<file path="config.mk">
export PLATFORM = ihp-sg13g2
export DESIGN_NAME = avmm_gpio_arbiter
export DESIGN_NICKNAME = d
export VERILOG_FILES = /design/src/rtl/avmm_arb_pkg.sv /design/src/rtl/avmm_arb_watchdog.sv /design/src/rtl/avmm_gpio_arbiter.sv
export SDC_FILE = /design/constraint.sdc
export NUM_CORES = 1
export LEC_CHECK = 0
export BUFFER_PORTS_ARGS = -buffer_cell sg13g2_buf_2
export CAP_MARGIN = 0
export CORE_MARGIN = 22
export CORE_UTILIZATION = 40
export DETAILED_ROUTE_END_ITERATION = 10
export PLACE_DENSITY = 0.95
export SYNTH_ARGS = -nofsm -noshare
export SYNTH_HDL_FRONTEND = slang
export SYNTH_SLANG_ARGS = --single-unit
</file>
<file path="constraint.sdc">
create_clock -name clk_clk -period 3 [get_ports clk_clk]
set_input_delay 0.15 -clock clk_clk [delete_from_list [all_inputs] [get_ports clk_clk]]
set_output_delay 0.15 -clock clk_clk [all_outputs]
set_load 0.03 [all_outputs]
</file>
<file path="src/rtl/avmm_arb_pkg.sv">
// Shared definitions for the two-master Avalon-MM GPIO arbiter: FSM states, response codes, tie-break helper.
package avmm_arb_pkg;

    typedef enum logic [1:0] {
        ST_IDLE   = 2'd0,
        ST_GRANT0 = 2'd1,
        ST_GRANT1 = 2'd2,
        ST_ERR    = 2'd3
    } arb_state_e;

    localparam logic [1:0] RESP_OKAY   = 2'b00;
    localparam logic [1:0] RESP_SLVERR = 2'b10;

    // Returns 1 when m1 should take the next grant; on a tie the master not served last wins.
    function automatic logic rr_pick_m1(input logic req0, input logic req1, input logic last_m1);
        return req1 && (!req0 || !last_m1);
    endfunction

endpackage

</file>
<file path="src/rtl/avmm_arb_watchdog.sv">
// Slave-stall watchdog: counts stalled grant cycles, flags expiry on the TIMEOUT-th one.
// Latency: expired is combinational in the cycle the count would reach TIMEOUT.
// Backpressure: none; it only observes the stall qualifier.
module avmm_arb_watchdog #(
    parameter int TIMEOUT = 255
) (
    input  logic clk_clk,
    input  logic reset_reset_n,
    input  logic enable,
    input  logic clear,
    output logic expired
);
    localparam int CNT_W = $clog2(TIMEOUT + 1);
    localparam logic [CNT_W-1:0] CNT_ONE  = CNT_W'(1);
    localparam logic [CNT_W-1:0] CNT_LAST = CNT_W'(TIMEOUT - 1);

    logic [CNT_W-1:0] cnt_q, cnt_d;

    always_comb begin
        cnt_d = cnt_q;
        if (clear) begin
            cnt_d = '0;
        end else if (enable) begin
            cnt_d = cnt_q + CNT_ONE;
        end
    end

    // Asserted while the current stalled cycle is the TIMEOUT-th in a row.
    assign expired = enable && (cnt_q == CNT_LAST);

    always_ff @(posedge clk_clk) begin
        if (!reset_reset_n) begin
            cnt_q <= '0;
        end else begin
            cnt_q <= cnt_d;
        end
    end

endmodule

</file>
<file path="src/rtl/avmm_gpio_arbiter.sv">
// Round-robin arbiter sharing one GPIO Avalon-MM slave between the CPU (m0, lockable) and an I2C bridge (m1).
// Latency: one grant cycle then one slave cycle per transfer (2 cycles min); stalls abort to SLVERR after TIMEOUT.
// Backpressure: slave waitrequest passes through to the granted master; the other master is held in waitrequest.
module avmm_gpio_arbiter
    import avmm_arb_pkg::*;
#(
    parameter int ADDR_W   = 8,
    parameter int TIMEOUT  = 255,
    parameter int LOCK_MAX = 4
) (
    input  logic              clk_clk,
    input  logic              reset_reset_n,

    input  logic [ADDR_W-1:0] m0_address,
    input  logic              m0_read,
    input  logic              m0_write,
    input  logic [31:0]       m0_writedata,
    input  logic              m0_lock,
    output logic [31:0]       m0_readdata,
    output logic              m0_waitrequest,
    output logic [1:0]        m0_response,

    input  logic [ADDR_W-1:0] m1_address,
    input  logic              m1_read,
    input  logic              m1_write,
    input  logic [31:0]       m1_writedata,
    output logic [31:0]       m1_readdata,
    output logic              m1_waitrequest,
    output logic [1:0]        m1_response,

    output logic [ADDR_W-1:0] s_address,
    output logic              s_read,
    output logic              s_write,
    output logic [31:0]       s_writedata,
    input  logic [31:0]       s_readdata,
    input  logic              s_waitrequest
);
    localparam int LCK_W = $clog2(LOCK_MAX + 1);
    localparam logic [LCK_W-1:0] LCK_ONE = LCK_W'(1);

    arb_state_e       state_q, state_d;
    logic             last_q, last_d;
    logic             err_mst_q, err_mst_d;
    logic [LCK_W-1:0] lock_cnt_q, lock_cnt_d;

    logic req0, req1;
    logic in_grant, gnt_m1;
    logic g_read, g_write, g_req, g_bad;
    logic complete, stall, lock_hold;
    logic wd_clear, wd_expired;

    always_comb begin
        req0      = m0_read | m0_write;
        req1      = m1_read | m1_write;
        in_grant  = (state_q == ST_GRANT0) || (state_q == ST_GRANT1);
        gnt_m1    = (state_q == ST_GRANT1);
        g_read    = gnt_m1 ? m1_read  : m0_read;
        g_write   = gnt_m1 ? m1_write : m0_write;
        g_req     = g_read | g_write;
        g_bad     = g_read & g_write;
        complete  = in_grant && g_req && !g_bad && !s_waitrequest;
        stall     = in_grant && g_req && !g_bad && s_waitrequest;
        lock_hold = (state_q == ST_GRANT0) && m0_lock && ((int'(lock_cnt_q) + 1) < LOCK_MAX);
    end

    always_comb begin
        state_d    = state_q;
        last_d     = last_q;
        err_mst_d  = err_mst_q;
        lock_cnt_d = lock_cnt_q;
        case (state_q)
            ST_IDLE: begin
                if (req0 || req1) begin
                    last_d  = rr_pick_m1(req0, req1, last_q);
                    state_d = last_d ? ST_GRANT1 : ST_GRANT0;
                end
            end
            ST_GRANT0, ST_GRANT1: begin
                // A dropped request is a master protocol error: abandon silently.
                if (!g_req) begin
                    state_d = ST_IDLE;
                end else if (g_bad || wd_expired) begin
                    state_d   = ST_ERR;
                    err_mst_d = gnt_m1;
                end else if (complete) begin
                    if (lock_hold) begin
                        lock_cnt_d = lock_cnt_q + LCK_ONE;
                    end else begin
                        state_d = ST_IDLE;
                    end
                end
            end
            ST_ERR: begin
                state_d = ST_IDLE;
            end
            default: begin
                state_d = ST_IDLE;
            end
        endcase
        if (state_d == ST_IDLE) begin
            lock_cnt_d = '0;
        end
    end

    assign wd_clear = complete || (state_d != state_q);

    avmm_arb_watchdog #(
        .TIMEOUT(TIMEOUT)
    ) u_watchdog (
        .clk_clk       (clk_clk),
        .reset_reset_n (reset_reset_n),
        .enable        (stall),
        .clear         (wd_clear),
        .expired       (wd_expired)
    );

    always_comb begin
        s_address      = '0;
        s_read         = 1'b0;
        s_write        = 1'b0;
        s_writedata    = '0;
        m0_readdata    = '0;
        m0_waitrequest = 1'b1;
        m0_response    = RESP_OKAY;
        m1_readdata    = '0;
        m1_waitrequest = 1'b1;
        m1_response    = RESP_OKAY;
        if (in_grant) begin
            s_address   = gnt_m1 ? m1_address   : m0_address;
            s_writedata = gnt_m1 ? m1_writedata : m0_writedata;
            s_read      = g_read  & ~g_bad;
            s_write     = g_write & ~g_bad;
        end
        // An illegal read+write keeps the master waiting until the SLVERR cycle.
        case (state_q)
            ST_GRANT0: begin
                m0_waitrequest = g_bad | s_waitrequest;
                m0_readdata    = s_readdata;
            end
            ST_GRANT1: begin
                m1_waitrequest = g_bad | s_waitrequest;
                m1_readdata    = s_readdata;
            end
            ST_ERR: begin
                if (err_mst_q) begin
                    m1_waitrequest = 1'b0;
                    m1_response    = RESP_SLVERR;
                end else begin
                    m0_waitrequest = 1'b0;
                    m0_response    = RESP_SLVERR;
                end
            end
            default: begin
            end
        endcase
    end

    always_ff @(posedge clk_clk) begin
        if (!reset_reset_n) begin
            state_q    <= ST_IDLE;
            last_q     <= 1'b1;
            err_mst_q  <= 1'b0;
            lock_cnt_q <= '0;
        end else begin
            state_q    <= state_d;
            last_q     <= last_d;
            err_mst_q  <= err_mst_d;
            lock_cnt_q <= lock_cnt_d;
        end
    end

endmodule

</file>
==> impl_metrics.json, run 1 <==
{
  "status": "finished clean",
  "holdBufCountCts": 0,
  "place.gp.congestion": 0.642,
  "wirelength_um": 15900,
  "swShare_pct": 42.3,
  "cts_made_buffers": 5,
  "hold_class": "input pin to register",
  "r2r_start": "state_q[1]",
  "crit_path_max_fanout": 7,
  "final_max_slew_viol_count": 0,
  "cp_data_arrival_time_ns": 2.03,
  "grt_usage_pct": 11.4,
  "internal_power_mw": 0.543,
  "finalSetupViolations": 0,
  "grt_pass1_wl_um": 21600,
  "drt_iter0_drc": 220,
  "powerDensity_mw_per_mm2": 171,
  "hold_ws_ns": 0.145,
  "instances_no_fill": 543,
  "cts_tree": "built",
  "power.switching_mw": 0.398,
  "via_count": 2935,
  "synth_top_cell_area_share_pct": 22.8,
  "io_pins": 232,
  "antenna_found_initial": 0,
  "n_antenna_cell": 0,
  "syn_area_mm2": 0.00323,
  "irDropWorstVdd_uv": 1650,
  "yosysTopAreaCell": "dfrbpq_1",
  "drt_first_pass_iters": 4,
  "worstHoldStart": "reset_reset_n",
  "p_comb_share_pct": 58.0,
  "finalHoldViolCount": 0,
  "clk_path_buf_depth": 2,
  "finalCritPeriodShare_pct": 72.8,
  "area_growth_pct": 70.5,
  "ys_types": 31,
  "synth_area_leaders": "dfrbpq_1 (23%), and2_1 (19%), a22oi_1 (14%)",
  "power_leakage_nw": 178,
  "avgSynthCellArea_um2": 11.2,
  "clock_skew_ns": 0.00529,
  "dp_hpwl_um": 14400,
  "via_per_inst": 5.41,
  "core_mm2": 0.00776,
  "cts-resized-gates": 0,
  "grt_overflow": 0,
  "post-cts-setup-buffer-count": 0,
  "worstMarginPinSlew_ns": 0.337,
  "ys.flop_type": "dfrbpq_1",
  "fin_nets": 664,
  "pre_cts_ws_ns": 1.08,
  "grt_max_degree": 9,
  "tns_ns": 0,
  "post-route-drc-count": 0,
  "cp-end-kind": "primary output",
  "ys_warn_count": 1,
  "ant_nets": 0,
  "p_clk_share_pct": 12.0,
  "cts.clk_slew.worst_paths_ns": 0.04,
  "clkLatencyLatePin_ns": 0.18,
  "htree_levels": 2,
  "root_buffer": "buf_4",
  "die_w_um": 134,
  "slew_headroom_pct": 86.5,
  "startpoint_type": "register",
  "cts_sinks": 15,
  "cp.required_ns": 2.85,
  "n_tap_cell": 0,
  "fanout_violations": 0,
  "rsz0062_at_grt": "false",
  "start_util_pct": 41.6,
  "seq_power_share_pct": 30.1,
  "numPortBuffers": 229,
  "drive_above_1_share_pct": 43.8,
  "synthCells": 288,
  "die-area_mm2": 0.0179,
  "crit_path_start": "state_q[1]",
  "grt_pass1_vias": 2601,
  "max_freq_mhz": 458,
  "worst_slack_ns": 0.815,
  "ys_seq_elements": 15,
  "rows": 23,
  "synth_seq_area_share_pct": 22.8,
  "placed_cells": 537,
  "crit_type": "register to primary output",
  "cap_violations": 0,
  "avgRoutedWirePerCell_um": 29.3,
  "die_h_um": 134,
  "fin_crit_ns": 2.18
}
final timing paths:
path	to	slack (ns)	depth (start not counted)
hold reg to reg	lock_cnt_q[2]	0.28	2
setup / recovery	s_writedata[0]	0.82	11
setup reg to reg	u_watchdog.cnt_q[2]	1.52	6
hold / removal	err_mst_q	0.14	2
stage by stage:
step                      instance area, µm²  power (mW)  util [%]
after detailed placement                5430       0.824      69.9
after global placement                  5430       0.810      69.9
after global routing                    5500       0.977      70.9
after floorplan                         3340       0.603         -
final                                   5500       0.941      70.9
after CTS                               5500       0.937      70.9
cell type report:
class / count / area (µm²)
timing repair buffer: 256 / 2270
fill: 421 / 2260
multi-input combinational: 207 / 2070
sequential: 15 / 735
inverter: 42 / 229
tie: 17 / 123
clock buffer: 5 / 72.6
clock inverter: 1 / 5.44
power groups by stage:
stage | Combinational [mW] | Clock [mW] | Sequential [mW]
global placement | 0.525 | 0 | 0.285
finish | 0.545 | 0.112 | 0.283
floorplan | 0.318 | 0 | 0.285
CTS | 0.540 | 0.114 | 0.283
global route | 0.573 | 0.120 | 0.283
detailed placement | 0.538 | 0 | 0.286
flip-flops by register name, summed over array words and instances (netlist names):
| signal | cells |
|---|---|
| err_mst_q | 1 |
| lock_cnt_q | 3 |
| last_q | 1 |
| state_q | 2 |
| u_watchdog.cnt_q | 8 |
synth_stat cells, types with 4 or more instances:
cell type,instances
a21o_1,4
a21oi_1,5
a22oi_1,42
and2_1,66
and4_1,4
buf_1,20
dfrbpq_1,15
inv_1,42
nand2_1,11
nand2b_1,4
nand3b_1,4
nor2_1,18
nor2b_1,6
nor3_1,4
o21ai_1,9
xnor2_1,6
xor2_1,4
cells in the final DEF, fill, tap and decap left out, types with 9 or more instances in the layout:
cell / instances
nor2_1: 18
tiehi: 15
nand2_1: 11
inv_1: 43
o21ai_1: 9
buf_1: 27
dfrbpq_1: 15
and2_1: 66
buf_2: 229
a22oi_1: 42
cells by family (layout without fill, tap and decap cells):
logic type | count (synthesis) | count (layout) | share of synthesized area (%)
AND/OR/NAND/NOR | 133 | 133 | 37.8
buffers and inverters | 64 | 304 | 12.8
AO/OA/AOI/OAI | 62 | 62 | 20.5
flip-flops | 15 | 15 | 22.8
XOR/XNOR | 10 | 10 | 4.50
other | 2 | 17 | 0.450
multiplexers | 2 | 2 | 1.12
critical path, cell delays in order (launching register included):
cell and delay [ns]:
dfrbpq_1 0.23, nor2b_1 0.21, buf_1 0.18, buf_1 0.15
buf_1 0.17, buf_1 0.17, buf_1 0.17, buf_1 0.14
buf_1 0.16, a22oi_1 0.09, inv_1 0.05, buf_2 0.12
routing by layer:
metal / routed length (µm) / GRT usage [%] / up-vias
Metal1: - / - / 1451
Metal2: 8800 / 32.0 / 1350
Metal3: 6420 / 15.7 / 132
Metal4: 668 / 0 / 2
Metal5: 11 / 0 / -
Power figures use the tool's default switching activity.
==> run 2, diff against run 1 <==
Settings changed: CORE_UTILIZATION 40 to 34, PLACE_DENSITY 0.95 to 0.87.
Clock period 3 ns to 1.7 ns, I/O delays scaled along.
==> run 2 against run 1 <==
Clock power rose by 74%. Worst hold slack worse by 0.067 ns. Critical path depth decreased by 4. Non-clock buffer count unchanged. Sequential power up 78%. Setup slack got worse by 0.67 ns. Cell area rose by 0.20%. Largest power group unchanged. Highest routed layer unchanged.
==> impl_metrics.json, run 2 (synthesized netlist as in run 1, its figures left out) <==
{
  "cts_tree": "built",
  "internal_power_mw": 0.962,
  "cts_made_buffers": 5,
  "die-area_mm2": 0.0200,
  "clkLatencyLatePin_ns": 0.18,
  "hold_class": "input pin to register",
  "fin_crit_ns": 1.55,
  "finalCritPeriodShare_pct": 91.3,
  "swShare_pct": 42.0,
  "cp-end-kind": "register",
  "rows": 25,
  "mostFrequentLayoutCells": "buf_2 (231), and2_1 (66), inv_1 (43)",
  "fin_nets": 664,
  "tns_ns": 0,
  "drive_above_1_share_pct": 44.6,
  "root_buffer": "buf_4",
  "irDropWorstVdd_uv": 2710,
  "power_leakage_nw": 253,
  "worstMarginPinSlew_ns": 0.341,
  "cp.required_ns": 1.75,
  "grt_pass1_vias": 2665,
  "finalHoldViolCount": 0,
  "p_comb_share_pct": 57.9,
  "status": "finished clean",
  "final_max_slew_viol_count": 0,
  "grt_max_degree": 9,
  "ant_nets": 0,
  "cts.clk_slew.worst_paths_ns": 0.04,
  "die_w_um": 141,
  "finalSetupViolations": 0,
  "drt_first_pass_iters": 4,
  "clock_skew_ns": 0.00228,
  "cp_data_arrival_time_ns": 1.60,
  "via_count": 2910,
  "powerDensity_mw_per_mm2": 301,
  "start_util_pct": 35.2,
  "n_tap_cell": 0,
  "antenna_found_initial": 0,
  "grt_overflow": 0,
  "area_growth_pct": 70.9,
  "clk_path_buf_depth": 2,
  "totalPowerFinal_mw": 1.66,
  "startpoint_type": "register",
  "wirelength_um": 15900,
  "max_freq_mhz": 644,
  "grt_pass1_wl_um": 21500,
  "cts_sinks": 15,
  "holdBufCountCts": 0,
  "fanout_violations": 0,
  "place.gp.congestion": 0.664,
  "die_h_um": 141,
  "core_mm2": 0.00916,
  "n_antenna_cell": 0,
  "seq_power_share_pct": 30.3,
  "crit_path_max_fanout": 8,
  "regMostFlops": "u_watchdog.cnt_q",
  "top_regs": "u_watchdog.cnt_q (8), lock_cnt_q (3), state_q (2)",
  "cap_violations": 0,
  "largest_register_ffs": 8,
  "drt_iter0_drc": 212,
  "post-route-drc-count": 0,
  "rsz0062_at_grt": "false",
  "final_common_cell": "buf_2",
  "avgRoutedWirePerCell_um": 29.4,
  "p_clk_share_pct": 11.8,
  "htree_levels": 2,
  "slew_headroom_pct": 86.4,
  "power.switching_mw": 0.696,
  "grt_usage_pct": 10.0,
  "via_per_inst": 5.36,
  "io_pins": 232,
  "numPortBuffers": 229,
  "dp_hpwl_um": 14300,
  "crit_type": "register to register"
}
==> run 2: changes by cell type in the layout (fill, tap and decap cells not counted) <==
cell	before	now
buf_1	27	25
buf_2	229	231
nor2b_1	6	4
nor2b_2	1	3
==> run 2: critical path: stages (launching register included) <==
cell      delay (ns)
dfrbpq_1        0.22
buf_1           0.14
buf_1           0.18
nor2_1          0.09
a21o_1          0.17
a221oi_1        0.25
o21ai_1         0.26
nor2_1          0.10
==> run 2: stage by stage <==
step           util (%)  setup slack, ns  std cells  hold slack, ns  cell area (µm²)
2_1_floorplan         -            0.521        303           0.166             3340
3_3_place_gp       59.2            0.328        537           0.259             5430
3_5_place_dp       59.2            0.205        537           0.268             5430
4_1_cts            60.1          0.00363        543          0.0796             5500
5_1_grt            60.2           0.0408        543          0.0793             5520
6_report           60.2            0.148        543          0.0778             5520
==> run 2: final cells by class <==
cell class	instances	area, µm²
inverter	42	229
timing repair buffer	256	2280
clock inverter	1	5.44
sequential	15	735
multi-input combinational	207	2070
fill	578	3650
clock buffer	5	72.6
tie	17	123
==> run 2: power by group through the flow <==
stage	combinational, mW	clock (mW)	sequential (mW)
detailed placement	0.946	0	0.507
finish	0.960	0.195	0.503
global placement	0.925	0	0.505
floorplan	0.561	0	0.504
CTS	0.951	0.199	0.502
global route	1.02	0.215	0.504
==> run 2: final timing paths <==
kind                       from             endpoint  slack (ns)  cells after the start
setup reg to reg     state_q[0]  u_watchdog.cnt_q[6]        0.15                      7
hold reg to reg   lock_cnt_q[2]        lock_cnt_q[2]        0.27                      2
setup / recovery     state_q[0]  u_watchdog.cnt_q[6]        0.15                      7
hold / removal    reset_reset_n               last_q        0.08                      2
==> run 2: timing repair <==
item                                    CTS  global route
setup buffers                             0             0
gates resized for setup                   0             4
endpoints found under the setup margin    0            16
==> run 2: per-layer routing <==
metal	GRT usage [%]	wire length, µm
Metal4	0.165	597
Metal5	0	9
Metal2	26.5	8280
Metal3	15.0	7060
==> run 3, diff against run 2 <==
Settings changed: CORE_ASPECT_RATIO set to 0.8, SETUP_SLACK_MARGIN set to 0.15.
==> run 3 against run 2 <==
Wire length fell by 8.4%. Final cell count is 0.92% higher. Register-to-register slack improved by 0.13 ns. Via count down 3.1%. Clock-buffer cell count did not move. Sequential power barely moved. Critical path type is now register to primary output. Largest cell class unchanged. Largest power group unchanged. Highest routed layer is now Metal4.
==> impl_metrics.json, run 3 (synthesized netlist as in run 1, its figures left out) <==
{
  "largest_register_ffs": 8,
  "rows": 22,
  "fin_nets": 669,
  "rr_worst_depth": 8,
  "hold_class": "input pin to register",
  "fillCellCount": 535,
  "die_h_um": 131,
  "drt_first_pass_iters": 4,
  "avgRoutedWirePerCell_um": 26.6,
  "htree_levels": 2,
  "drt_iter0_drc": 143,
  "power_leakage_nw": 249,
  "clkLatencyLatePin_ns": 0.18,
  "regMostFlops": "u_watchdog.cnt_q",
  "cp-end-kind": "primary output",
  "rrSetupSlack_ns": 0.28,
  "multi_input_area_mm2": 0.00207,
  "grt_overflow": 0,
  "cts_sinks": 15,
  "grt_max_degree": 9,
  "area_growth_pct": 72.6,
  "die-area_mm2": 0.0201,
  "antenna_found_initial": 0,
  "cp-endpoint": "m1_readdata[18]",
  "numPortBuffers": 229,
  "wirelength_um": 14600,
  "dp_hpwl_um": 13100,
  "instances_no_fill": 548,
  "post-route-drc-count": 0,
  "holdBufCountCts": 0,
  "core_mm2": 0.00902,
  "drive_above_1_share_pct": 45.6,
  "cp_cell_sequence": "nor2b_2 -> buf_2 -> buf_1 -> buf_2 -> buf_1 -> and2_1 -> buf_2",
  "fanout_violations": 0,
  "grtUsagemetal4_pct": 0,
  "placed_cells": 538,
  "cts_tree": "built",
  "grtUsagemetal3_pct": 15.0,
  "final_max_slew_viol_count": 0,
  "status": "finished clean",
  "finalHoldViolCount": 0,
  "powerDensity_mw_per_mm2": 296,
  "finalCritPeriodShare_pct": 83.7,
  "crit_top_cell": "buf_2",
  "cap_violations": 0,
  "final_common_cell": "buf_2",
  "critPathSlowestCell": "dfrbpq_1",
  "place.gp.congestion": 0.677,
  "busiest_layer": "Metal2",
  "via_count": 2821,
  "start_util_pct": 35.8,
  "rr_endpoint": "u_watchdog.cnt_q[7]",
  "clock_skew_ns": 0.00178,
  "utilization_pct": 61.8,
  "fin_crit_ns": 1.42,
  "crit_type": "register to primary output",
  "via_per_inst": 5.15,
  "cp.buffers_inverters": 5,
  "finalSetupViolations": 0,
  "totalPowerFinal_mw": 1.65,
  "grt_usage_pct": 9.26,
  "crit_path_max_fanout": 8,
  "max_freq_mhz": 702,
  "clk_path_buf_depth": 2,
  "die_w_um": 153,
  "n_tap_cell": 0,
  "n_antenna_cell": 0,
  "pre_cts_ws_ns": 0.262,
  "cts_made_buffers": 5,
  "worstMarginPinSlew_ns": 0.197,
  "cp.required_ns": 1.62,
  "tns_ns": 0,
  "ff_latch_area_um2": 735,
  "rsz0062_at_grt": "false",
  "use_metal2_pct": 22.9,
  "slew_headroom_pct": 92.1,
  "crit_family": "buffers and inverters",
  "io_pins": 232,
  "crit_cells": 7,
  "top_regs": "u_watchdog.cnt_q (8), lock_cnt_q (3), state_q (2)",
  "r2r_start": "state_q[0]",
  "mostFrequentLayoutCells": "buf_2 (238), and2_1 (66), inv_1 (43)",
  "grt_pass1_vias": 2659,
  "worst_slack_ns": 0.276,
  "crit_path_start": "state_q[1]",
  "irDropWorstVdd_uv": 4760,
  "slowest_delay_ns": 0.23,
  "grt_pass1_wl_um": 20500,
  "root_buffer": "buf_4",
  "startpoint_type": "register",
  "cp_data_arrival_time_ns": 1.34,
  "cts.clk_slew.worst_paths_ns": 0.03,
  "ant_nets": 0
}
==> run 3: cell count changes in the layout (fill, tap and decap cells not counted), sizes merged <==
cell / previous run / this run
buf: 261 / 266
==> run 3: metal layers <==
layer | routed length, µm | vias to the layer above
Metal4 | 426 | 0
Metal5 | 0 | -
Metal2 | 7590 | 1284
Metal1 | - | 1457
Metal3 | 6590 | 80
==> run 3: final cells by class <==
type                       instances  area share [%]
inverter                          42            4.10
sequential                        15            13.2
timing repair buffer             261            41.9
clock buffer                       5            1.30
clock inverter                     1          0.0977
multi-input combinational        207            37.2
tie                               17            2.21
==> run 3: how the worst min path moves through the flow <==
stage / cells past startpoint / start / to
after floorplan: 1 / reset_reset_n / last_q
after global placement: 2 / lock_cnt_q[2] / lock_cnt_q[2]
after detailed placement: 2 / lock_cnt_q[2] / lock_cnt_q[2]
after CTS: 2 / reset_reset_n / last_q
after global routing: 2 / reset_reset_n / err_mst_q
final: 2 / reset_reset_n / last_q
==> run 3: repair_timing <==
item                       4_1_cts  5_1_grt
setup buffers                    0        4
resized for setup                5        6
pin swaps                        0        0
setup endpoints to repair       20       30
==> run 3: through the flow <==
stage          hold slack (ns)  instance area (µm²)
6_report                0.0907                 5570
5_1_grt                 0.0895                 5570
4_1_cts                 0.0882                 5520
3_5_place_dp             0.261                 5430
3_3_place_gp             0.262                 5430
2_1_floorplan            0.166                 3340
==> run 3: power by group <==
group / internal (mW) / switching [mW] / total [mW]
combinational: 0.373 / 0.590 / 0.963
sequential: 0.492 / 0.0101 / 0.502
clock: 0.109 / 0.0778 / 0.187
